**config.mk**
```make
export PLATFORM = ihp-sg13g2
export DESIGN_NAME = spi_slave_fd_flat
export DESIGN_NICKNAME = d
export VERILOG_FILES = /design/src/rtl/spi_slave_fd_if.sv /design/src/rtl/spi_slave_fd.sv /design/src/flat_wrapper.sv
export SDC_FILE = /design/constraint.sdc
export NUM_CORES = 1
export LEC_CHECK = 0
export BUFFER_PORTS_ARGS = -buffer_cell sg13g2_buf_4
export CORE_UTILIZATION = 50
export CTS_CLUSTER_DIAMETER = 30
export DETAILED_ROUTE_END_ITERATION = 6
export GPL_ROUTABILITY_DRIVEN = 0
export PLACE_DENSITY = 0.82
export SETUP_SLACK_MARGIN = 0.02
export SYNTH_ARGS = -nofsm -noshare
export SYNTH_HDL_FRONTEND = slang
export SYNTH_SLANG_ARGS = --single-unit
```
**constraint.sdc**
```tcl
create_clock -name CLK -period 1.58 [get_ports CLK]
set_input_delay 0.237 -clock CLK [delete_from_list [all_inputs] [get_ports CLK]]
set_output_delay 0.237 -clock CLK [all_outputs]
set_load 0.01 [all_outputs]
```
**src/rtl/spi_slave_fd_if.sv**
```systemverilog
// rtl/spi_slave_fd_if.sv - SPI pin and parallel word bundle for spi_slave_fd
//
// SPI pins    : SCK, MOSI, CSEL (active-low) from the master; MISO back to it.
// Mode/length : cpol, cpha, byte_count, sampled by the slave at frame start.
// Transmit    : tx_data/tx_load in, tx_ready out (one-deep pending word).
// Receive     : rx_data/rx_valid out, frame_err and tx_underrun event pulses.
// Status      : busy.
// Modports    : slave (the SPI slave block), master (whatever drives it).
interface spi_slave_fd_if #(
    parameter int MAX_BYTES = 8,
    parameter int DATA_W    = 8 * MAX_BYTES
);
    logic              SCK;
    logic              MOSI;
    logic              CSEL;
    logic              MISO;
    logic              cpol;
    logic              cpha;
    logic [3:0]        byte_count;
    logic [DATA_W-1:0] tx_data;
    logic              tx_load;
    logic              tx_ready;
    logic [DATA_W-1:0] rx_data;
    logic              rx_valid;
    logic              frame_err;
    logic              tx_underrun;
    logic              busy;

    modport slave (
        input  SCK, MOSI, CSEL, cpol, cpha, byte_count, tx_data, tx_load,
        output MISO, tx_ready, rx_data, rx_valid, frame_err, tx_underrun, busy
    );

    modport master (
        output SCK, MOSI, CSEL, cpol, cpha, byte_count, tx_data, tx_load,
        input  MISO, tx_ready, rx_data, rx_valid, frame_err, tx_underrun, busy
    );
endinterface

```
**src/rtl/spi_slave_fd.sv**
```systemverilog
// rtl/spi_slave_fd.sv - full-duplex SPI slave with per-frame mode and length
//
// CLK  : system clock, at least 8x SCK.
// RST  : synchronous, active-high.
// bus  : spi_slave_fd_if.slave
//        SCK/MOSI/CSEL are asynchronous and synchronised internally.
//        MISO is forced to 0 by raw CSEL=1.
//        tx_load (with tx_ready=1) fills a one-deep pending word, consumed at
//        frame start; rx_data/rx_valid present each complete frame;
//        frame_err and tx_underrun are one-cycle pulses; busy is high outside IDLE.
module spi_slave_fd #(
    parameter int MAX_BYTES = 8,
    parameter int DATA_W    = 8 * MAX_BYTES
) (
    input  logic          CLK,
    input  logic          RST,
    spi_slave_fd_if.slave bus
);
    localparam int CNT_W = $clog2(8 * MAX_BYTES + 1);

    localparam logic [1:0] S_IDLE  = 2'd0;
    localparam logic [1:0] S_SHIFT = 2'd1;
    localparam logic [1:0] S_DONE  = 2'd2;

    // Synchronisers: [0],[1] are the 2-FF synchroniser, [2] is the history
    // stage used only for edge detection.
    logic [2:0] sck_s;
    logic [2:0] csel_s;
    logic [1:0] mosi_s;

    logic [1:0] settle_q;
    logic       armed_q;

    logic [1:0]        state_q;
    logic [CNT_W-1:0]  cnt_q;
    logic              cpol_q;
    logic              cpha_q;
    logic [DATA_W-1:0] tx_sh_q;
    logic [DATA_W-1:0] rx_sh_q;
    logic [DATA_W-1:0] rx_data_q;
    logic [DATA_W-1:0] pending_q;
    logic              tx_ready_q;
    logic              miso_q;
    logic              rx_valid_q;
    logic              frame_err_q;
    logic              underrun_q;

    logic              sck_rise;
    logic              sck_fall;
    logic              csel_fall;
    logic              csel_rise;
    logic              mosi_bit;
    logic              sample_edge;
    logic              shift_edge;
    logic              frame_start;
    logic [3:0]        eff_bytes;
    logic [CNT_W-1:0]  n_start;
    logic [7:0]        align_sh;
    logic [DATA_W-1:0] start_word;
    logic [DATA_W-1:0] start_aligned;
    logic [DATA_W-1:0] rx_next;

    always_ff @(posedge CLK) begin
        if (RST) begin
            sck_s  <= 3'b000;
            csel_s <= 3'b111;
            mosi_s <= 2'b00;
        end else begin
            sck_s  <= {sck_s[1:0], bus.SCK};
            csel_s <= {csel_s[1:0], bus.CSEL};
            mosi_s <= {mosi_s[0], bus.MOSI};
        end
    end

    assign sck_rise  =  sck_s[1]  & ~sck_s[2];
    assign sck_fall  = ~sck_s[1]  &  sck_s[2];
    assign csel_fall = ~csel_s[1] &  csel_s[2];
    assign csel_rise =  csel_s[1] & ~csel_s[2];
    assign mosi_bit  =  mosi_s[1];

    // The synchroniser resets to "CSEL high", so a CSEL already held low at
    // reset release looks like a falling edge. Frames are only accepted once
    // the real CSEL level has flushed through the flops and been seen high.
    always_ff @(posedge CLK) begin
        if (RST) begin
            settle_q <= 2'd0;
            armed_q  <= 1'b0;
        end else begin
            if (settle_q != 2'd3) begin
                settle_q <= settle_q + 2'd1;
            end
            if (settle_q == 2'd3 && csel_s[2]) begin
                armed_q <= 1'b1;
            end
        end
    end

    assign frame_start = (state_q == S_IDLE) && armed_q && csel_fall;
    assign sample_edge = (cpol_q == cpha_q) ? sck_rise : sck_fall;
    assign shift_edge  = (cpol_q == cpha_q) ? sck_fall : sck_rise;

    always_comb begin
        eff_bytes = bus.byte_count;
        if (bus.byte_count == 4'd0 || bus.byte_count > 4'(MAX_BYTES)) begin
            eff_bytes = 4'(MAX_BYTES);
        end
        n_start  = CNT_W'({eff_bytes, 3'b000});
        align_sh = 8'(DATA_W) - 8'(n_start);

        // A word loaded in the frame-start cycle itself goes straight out.
        if (!tx_ready_q) begin
            start_word = pending_q;
        end else if (bus.tx_load) begin
            start_word = bus.tx_data;
        end else begin
            start_word = '0;
        end

        // The shadow is kept MSB-aligned so the next bit out is always the top bit.
        start_aligned = start_word << align_sh;
        rx_next       = {rx_sh_q[DATA_W-2:0], mosi_bit};
    end

    always_ff @(posedge CLK) begin
        if (RST) begin
            state_q     <= S_IDLE;
            cnt_q       <= '0;
            cpol_q      <= 1'b0;
            cpha_q      <= 1'b0;
            tx_sh_q     <= '0;
            rx_sh_q     <= '0;
            rx_data_q   <= '0;
            pending_q   <= '0;
            tx_ready_q  <= 1'b1;
            miso_q      <= 1'b0;
            rx_valid_q  <= 1'b0;
            frame_err_q <= 1'b0;
            underrun_q  <= 1'b0;
        end else begin
            rx_valid_q  <= 1'b0;
            frame_err_q <= 1'b0;
            underrun_q  <= 1'b0;

            if (frame_start) begin
                tx_ready_q <= 1'b1;
                underrun_q <= tx_ready_q & ~bus.tx_load;
            end else if (bus.tx_load && tx_ready_q) begin
                pending_q  <= bus.tx_data;
                tx_ready_q <= 1'b0;
            end

            case (state_q)
                S_IDLE: begin
                    miso_q <= 1'b0;
                    if (frame_start) begin
                        state_q <= S_SHIFT;
                        cpol_q  <= bus.cpol;
                        cpha_q  <= bus.cpha;
                        cnt_q   <= n_start;
                        rx_sh_q <= '0;
                        if (bus.cpha) begin
                            tx_sh_q <= start_aligned;
                        end else begin
                            // cpha=0: first bit must be on MISO before the first SCK edge.
                            miso_q  <= start_aligned[DATA_W-1];
                            tx_sh_q <= start_aligned << 1;
                        end
                    end
                end
                S_SHIFT: begin
                    if (sample_edge && cnt_q == CNT_W'(1)) begin
                        // Last bit wins over a simultaneous CSEL rise.
                        rx_sh_q    <= rx_next;
                        rx_data_q  <= rx_next;
                        rx_valid_q <= 1'b1;
                        cnt_q      <= '0;
                        miso_q     <= 1'b0;
                        state_q    <= csel_rise ? S_IDLE : S_DONE;
                    end else if (csel_rise) begin
                        frame_err_q <= 1'b1;
                        miso_q      <= 1'b0;
                        state_q     <= S_IDLE;
                    end else begin
                        if (sample_edge) begin
                            rx_sh_q <= rx_next;
                            cnt_q   <= cnt_q - CNT_W'(1);
                        end
                        if (shift_edge) begin
                            miso_q  <= tx_sh_q[DATA_W-1];
                            tx_sh_q <= tx_sh_q << 1;
                        end
                    end
                end
                S_DONE: begin
                    miso_q <= 1'b0;
                    if (csel_rise) begin
                        state_q <= S_IDLE;
                    end
                end
                default: begin
                    miso_q  <= 1'b0;
                    state_q <= S_IDLE;
                end
            endcase
        end
    end

    assign bus.MISO        = bus.CSEL ? 1'b0 : miso_q;
    assign bus.tx_ready    = tx_ready_q;
    assign bus.rx_data     = rx_data_q;
    assign bus.rx_valid    = rx_valid_q;
    assign bus.frame_err   = frame_err_q;
    assign bus.tx_underrun = underrun_q;
    assign bus.busy        = (state_q != S_IDLE);
endmodule

```
**src/flat_wrapper.sv**
```systemverilog
// flat-port wrapper written by rule: the top's interface ports become plain ports
module spi_slave_fd_flat 
#(
    parameter int MAX_BYTES = 8,
    parameter int DATA_W    = 8 * MAX_BYTES
)
  (CLK, RST, bus_SCK, bus_MOSI, bus_CSEL, bus_cpol, bus_cpha, bus_byte_count, bus_tx_data, bus_tx_load, bus_MISO, bus_tx_ready, bus_rx_data, bus_rx_valid, bus_frame_err, bus_tx_underrun, bus_busy);
  spi_slave_fd_if #(.MAX_BYTES(MAX_BYTES), .DATA_W(DATA_W)) bus_i ();
  input  logic CLK;
  input  logic RST;
  input wire logic [$bits(bus_i.SCK)-1:0] bus_SCK;
  input wire logic [$bits(bus_i.MOSI)-1:0] bus_MOSI;
  input wire logic [$bits(bus_i.CSEL)-1:0] bus_CSEL;
  input wire logic [$bits(bus_i.cpol)-1:0] bus_cpol;
  input wire logic [$bits(bus_i.cpha)-1:0] bus_cpha;
  input wire logic [$bits(bus_i.byte_count)-1:0] bus_byte_count;
  input wire logic [$bits(bus_i.tx_data)-1:0] bus_tx_data;
  input wire logic [$bits(bus_i.tx_load)-1:0] bus_tx_load;
  output wire logic [$bits(bus_i.MISO)-1:0] bus_MISO;
  output wire logic [$bits(bus_i.tx_ready)-1:0] bus_tx_ready;
  output wire logic [$bits(bus_i.rx_data)-1:0] bus_rx_data;
  output wire logic [$bits(bus_i.rx_valid)-1:0] bus_rx_valid;
  output wire logic [$bits(bus_i.frame_err)-1:0] bus_frame_err;
  output wire logic [$bits(bus_i.tx_underrun)-1:0] bus_tx_underrun;
  output wire logic [$bits(bus_i.busy)-1:0] bus_busy;
  assign bus_i.SCK = bus_SCK;
  assign bus_i.MOSI = bus_MOSI;
  assign bus_i.CSEL = bus_CSEL;
  assign bus_i.cpol = bus_cpol;
  assign bus_i.cpha = bus_cpha;
  assign bus_i.byte_count = bus_byte_count;
  assign bus_i.tx_data = bus_tx_data;
  assign bus_i.tx_load = bus_tx_load;
  assign bus_MISO = bus_i.MISO;
  assign bus_tx_ready = bus_i.tx_ready;
  assign bus_rx_data = bus_i.rx_data;
  assign bus_rx_valid = bus_i.rx_valid;
  assign bus_frame_err = bus_i.frame_err;
  assign bus_tx_underrun = bus_i.tx_underrun;
  assign bus_busy = bus_i.busy;
  spi_slave_fd #(.MAX_BYTES(MAX_BYTES), .DATA_W(DATA_W)) u_core (.CLK(CLK), .RST(RST), .bus(bus_i));
endmodule
```
# After elaboration in Yosys (flattened, before gate mapping)
# Index checks and enable logic that the tools add are counted.
# classes
add_sub_neg	3
n_lt_le_gt_ge	1
eq_ne	13
shift	1
mux	35
n_bitwise	12
reduce_logical	19
# op_table
operator	n
2-to-1 mux 64 bit	7
2-to-1 mux 63 bit	4
one-hot mux 64 bit (2 select lines)	1
one-hot mux 63 bit (2 select lines)	1
left shift 64 x 8 -> 64 bit	1
2-to-1 mux 7 bit	4
one-hot mux 7 bit (2 select lines)	1
2-to-1 mux 1 bit	10
2-to-1 mux 2 bit	4
subtractor 7 x 7 -> 8 bit, first input constant	1
== test 7 x 1 -> 1 bit, second input constant	1
NOT 1 bit	7
subtractor 7 x 1 -> 7 bit, second input constant	1
inequality test 2 bit, second input constant	3
one-hot mux 2 bit (3 select lines)	1
AND reduction 2 bit	3
OR reduction 2 bit	3
bitwise AND 1 bit	5
logical AND 1 bit	5
AND reduction 5 bit	1
== test 2 bit, second input constant	2
greater-than comparator 4 bit, second input constant	1
zero test 4 bit	1
2-to-1 mux 4 bit	1
other kinds (13)	15
# word_totals
ff_bits	282
inputBits	76
output_inout_bits	70
word_cells	102

# Logic depth before layout (Yosys ltp)
# logic_depth
word_depth	8
ltp_mapped	10
mapped_depth_nobuf	6

# Worst setup path before layout
# No wires, ideal clock.
# synth_path
path_type	input-to-reg
startpoint	in bus_byte_count[3]
endpoint	reg u_core.tx_sh_q[53]
setup_ns	0.138
arrival_time_ns	1.338
required_time_ns	1.442
path_slack_ns	0.104
stages	9
path_buffers	4
path_cell_list	buf_2 -> nand2b_1 -> buf_4 -> buf_8 -> buf_4 -> mux4_1 -> a221oi_1 -> nor3_1 -> a221oi_1
# synth_via
elab_chain_cells	8
elab_cells_between_ends	9
cone_classes	1 x add/sub; 1 x order compare; 1 x shift; 4 x mux; 2 x reduce/logical
# synth_rtl
element	line_no	rtl
start, declared	flat_wrapper.sv:16	input wire logic [$bits(bus_i.byte_count)-1:0] bus_byte_count;
greater-than comparator 4 bit or zero test 4 bit (tied branches)	spi_slave_fd.sv:104	if (bus.byte_count == 4'd0 || bus.byte_count > 4'(MAX_BYTES)) begin
logical OR 1 bit	spi_slave_fd.sv:104	
2-to-1 mux 4 bit (*)	spi_slave_fd.sv:104	
subtractor 7 x 7 -> 8 bit (*)	spi_slave_fd.sv:108	align_sh = 8'(DATA_W) - 8'(n_start);
left shift 64 x 8 -> 64 bit (*)	spi_slave_fd.sv:120	start_aligned = start_word << align_sh;
2-to-1 mux 64 bit (*)	spi_slave_fd.sv:161	if (bus.cpha) begin
2-to-1 mux 64 bit (*)	spi_slave_fd.sv:155	if (frame_start) begin
one-hot mux 64 bit (2 select lines) (*)	spi_slave_fd.sv:152	case (state_q)
end signal, assigned	spi_slave_fd.sv:162	tx_sh_q <= start_aligned;
end signal, assigned	spi_slave_fd.sv:166	tx_sh_q <= start_aligned << 1;
end signal, assigned	spi_slave_fd.sv:190	tx_sh_q <= tx_sh_q << 1;
end, declared	spi_slave_fd.sv:38	logic [DATA_W-1:0] tx_sh_q;
# Mark *: on every way between the ends. The rest lies on a longest branch, timed or not. The select of a mux whose other input is x is not followed.
# A chain may end at the register's enable or synchronous reset.

# Final worst setup path
# layout_path
startpoint	reg u_core.tx_ready_q (netlist: u_core.bus.tx_ready)
endpoint	reg u_core.tx_sh_q[50]
# layout_via
elab_chain_cells	5
# layout_rtl
element	line_no	rtl
start, declared	spi_slave_fd.sv:42	logic tx_ready_q;
start signal, assigned	spi_slave_fd.sv:134	tx_ready_q <= 1'b1;
start signal, assigned	spi_slave_fd.sv:145	tx_ready_q <= 1'b1;
start signal, assigned	spi_slave_fd.sv:149	tx_ready_q <= 1'b0;
2-to-1 mux 64 bit	spi_slave_fd.sv:111	if (!tx_ready_q) begin
left shift 64 x 8 -> 64 bit	spi_slave_fd.sv:120	
2-to-1 mux 64 bit	spi_slave_fd.sv:161	
2-to-1 mux 64 bit	spi_slave_fd.sv:155	
one-hot mux 64 bit (2 select lines)	spi_slave_fd.sv:152	
# Every way passes these cells. The select of a mux whose other input is x is not followed.

==> flow_metrics.py <==
metrics = {
    "status": {
        "status": "complete, but fails checks",
        "violations": "fanout limit, setup timing",
    },
    "detailed_routing": {
        "wl_metal2_um": 44000,
        "wl_per_cell_um": 35.2,
        "drt-total-wl_um": 101000,
        "first_pass_iters": 5,
        "vias": 20500,
        "drc": 0,
        "wl_metal3_um": 37700,
        "wl_metal4_um": 18200,
        "via_per_inst": 7.17,
        "initialDrtViolationCount": 2656,
        "ant_nets": 0,
    },
    "timing": {
        "min_period_ns": 1.68,
        "hold_viol": 0,
        "tightest_slew_ns": 0.473,
        "setup_ws_ns": -0.0981,
        "drv_slew": 0,
        "clock.fmax_ghz": 0.596,
        "post-route-period-util_pct": 106,
        "setup_viol": 58,
        "drv_fanout": 1,
        "slew_headroom_pct": 81.1,
        "rsz0062_at_grt": "true",
        "clock_skew_ns": 0.0171,
    },
    "clock_tree": {
        "clock_sinks": 282,
        "htree_num_levels": 4,
        "cts.clk_slew.worst_paths_ns": 0.02,
        "cts_tree": "done",
        "clock_latency_ns": 0.41,
        "clockRootBuffer": "buf_8",
        "numCtsBuffers": 100,
        "clk_path_buf_depth": 3,
    },
    "yosys": {
        "synth_top_area_share_pct": 45.6,
        "synth_top_area_cell": "dfrbpq_1",
        "ys_seq_area_share_pct": 45.6,
        "syn_area_per_cell_um2": 15.3,
        "syn_area_mm2": 0.0303,
        "netlist_instances": 1983,
        "ys_types": 32,
        "synth-warning-count": 1,
        "ys.flop_type": "dfrbpq_1",
        "synthTopCellsByArea": "dfrbpq_1 (46%), nand2_1 (9.8%), a21oi_1 (9.2%)",
        "synth_commonest_cells": "nand2_1 (408), a21oi_1 (306), dfrbpq_1 (282), nand3_1 (176), o21ai_1 (99)",
        "synth-seq-cells": 282,
        "yosysMostFrequentCell": "nand2_1",
    },
    "worst_setup_path": {
        "critical-path-max-stage-delay_ns": 0.21,
        "required_ns": 1.82,
        "r2r-start": "u_core.bus.tx_ready$_SDFFE_PP1P_",
        "worstSetupPathType": "reg2reg",
        "cp-startpoint": "u_core.bus.tx_ready$_SDFFE_PP1P_",
        "cp_cell_sequence": "buf_8 -> buf_16 -> buf_16 -> buf_16 -> nand3_1 -> a21oi_2 -> o21ai_1 -> a221oi_1 -> buf_2 -> a221oi_1 -> a221oi_1",
        "crit_slowest_cell": "a221oi_1",
        "cp_num_buf_inv": 5,
        "critical_path_peak_fanout": 8,
        "start_kind": "register",
        "arrival_ns": 1.92,
        "end_kind": "register",
        "path_delay_family": "compound AO/OA/AOI/OAI gates",
    },
    "worst_hold_path": {
        "min_path_type": "in2reg",
        "min_from": "bus_tx_data[32]",
    },
    "grt": {
        "grt_pass1_vias": 18300,
        "antenna_found_initial": 0,
        "grt_usage_pct": 14.8,
        "grt_pass1_wl_um": 137000,
        "overflow": 0,
        "grt_max_degree": 17,
    },
    "die": {
        "nWellTaps": 0,
        "coreArea_mm2": 0.0595,
        "ioPinCount": 146,
        "initial_utilization_pct": 51.0,
        "rows": 64,
        "die_w_um": 281,
        "design.die.area_mm2": 0.0791,
        "die_h_um": 281,
    },
    "final_layout": {
        "nets": 2876,
        "design_area_mm2": 0.0439,
        "syn2layout_area_growth_pct": 44.9,
        "diodes": 0,
        "drive_gt1_share_pct": 18.7,
    },
    "place": {
        "dpl_cell_area_mm2": 0.0362,
        "dpl.hpwl_um": 58700,
        "port_buffers": 145,
    },
    "pwr": {
        "power.leakage_nw": 1460,
        "p_per_area_mw_per_mm2": 606,
        "p_total_mw": 26.6,
        "peakVddDrop_uv": 10800,
    },
    "flow_run": {
        "drv_cap": 0,
    },
}
-- logic make-up (layout without fill, tap and decap cells) --
kind of cell    after synthesis  after routing  synth area share [%]
other cells                   1            282                0.0239
flops                       282            282                  45.6
buf+inv                     260            858                  7.64
xor+xnor                      2              2                0.0957
simple gates                835            835                  22.6
compound gates              536            536                  17.9
mux                          67             67                  6.18
-- worst register-to-register path, stage by stage (launching register included) --
cell      delay (ns)
dfrbpq_2        0.18
buf_8           0.09
buf_16          0.09
buf_16          0.07
buf_16          0.06
nand3_1         0.15
a21oi_2         0.11
o21ai_1         0.13
a221oi_1        0.19
buf_2           0.14
a221oi_1        0.10
a221oi_1        0.21
-- path summary, 6_finish.rpt --
kind                                                     endpoint  slack [ns]  cells after the start
worst max register to register    u_core.tx_sh_q[50]$_SDFFE_PP0P_        -0.1                     11
worst max-delay path              u_core.tx_sh_q[50]$_SDFFE_PP0P_        -0.1                     11
worst min-delay path            u_core.pending_q[32]$_SDFFE_PP0P_        0.03                      3
worst min register to register        u_core.mosi_s[1]$_SDFF_PP0_        0.29                      1
-- final cells by class --
| class | instances | area [um^2] |
|---|---|---|
| clock buffer | 120 | 5270 |
| sequential | 282 | 13800 |
| multi-input combinational | 1440 | 14500 |
| clock inverter | 44 | 281 |
| fill | 2088 | 15500 |
| inverter | 47 | 261 |
| tie | 282 | 2050 |
| timing repair buffer | 647 | 7790 |
-- layout by cell type (no fill, tap or decap), types with 6 or more instances in the layout --
master         count
a21oi_1          283
a21o_1            13
a22oi_1           34
buf_8             54
mux4_1            33
a221oi_1          83
or3_1              8
inv_2             20
buf_4            173
dlygate4sd3_1     56
nor2b_1           17
a21oi_2           23
tiehi            282
o21ai_1           99
buf_2             87
dfrbpq_1         276
nand2_1          390
buf_16           123
dfrbpq_2           6
nor3_1            17
nand2b_2           6
nor2_1            51
nand3_1          176
mux2_1            29
nand2b_1          59
buf_1            274
inv_1             69
or2_1              7
and2_1            50
nand2_2           18
-- flip-flops by register name (all words and copies together) (netlist names), 2 cells and up --
signal,flops
u_core.bus.rx_data,64
u_core.rx_sh_q,63
u_core.mosi_s,2
u_core.sck_s,3
u_core.pending_q,64
u_core.tx_sh_q,64
u_core.state_q,2
u_core.csel_s,3
u_core.settle_q,2
u_core.cnt_q,7
-- timing repair --
item | 4_1_cts | 5_1_grt
pin swaps | 18 | 76
endpoints found under the setup margin | 143 | 208
endpoints found under the hold margin | 56 | 0
setup buffers | 20 | 42
gates resized for setup | 24 | 128
hold buffers | 56 | 0
-- metrics by stage --
stage	instances	worst slack, ns	setup TNS, ns	util [%]	hold slack, ns
after global routing	2862	-0.168	-8.12	73.9	-0.00554
after CTS	2823	-0.0215	-0.0215	72.2	0.000712
after global placement	2581	-0.0162	-0.0554	60.8	0.252
after detailed placement	2583	-0.0804	-1.11	60.8	0.257
after floorplan	2264	0.104	0	-	0.246
final	2862	-0.0981	-1.77	73.9	0.0321
-- power breakdown --
group          switching, mW  internal [mW]
sequential            0.0912           9.88
clock                   3.81           10.7
combinational           1.23          0.895
total                   5.13           21.5
-- routing by layer --
layer / GRT usage [%] / part of all wire (%) / vias up
Metal1: - / - / 8613
Metal2: 37.2 / 44 / 9457
Metal3: 20.1 / 37 / 2280
Metal4: 3.80 / 18 / 173
Metal5: 0.138 / 0.88 / -
Power figures use the tool's default switching activity.
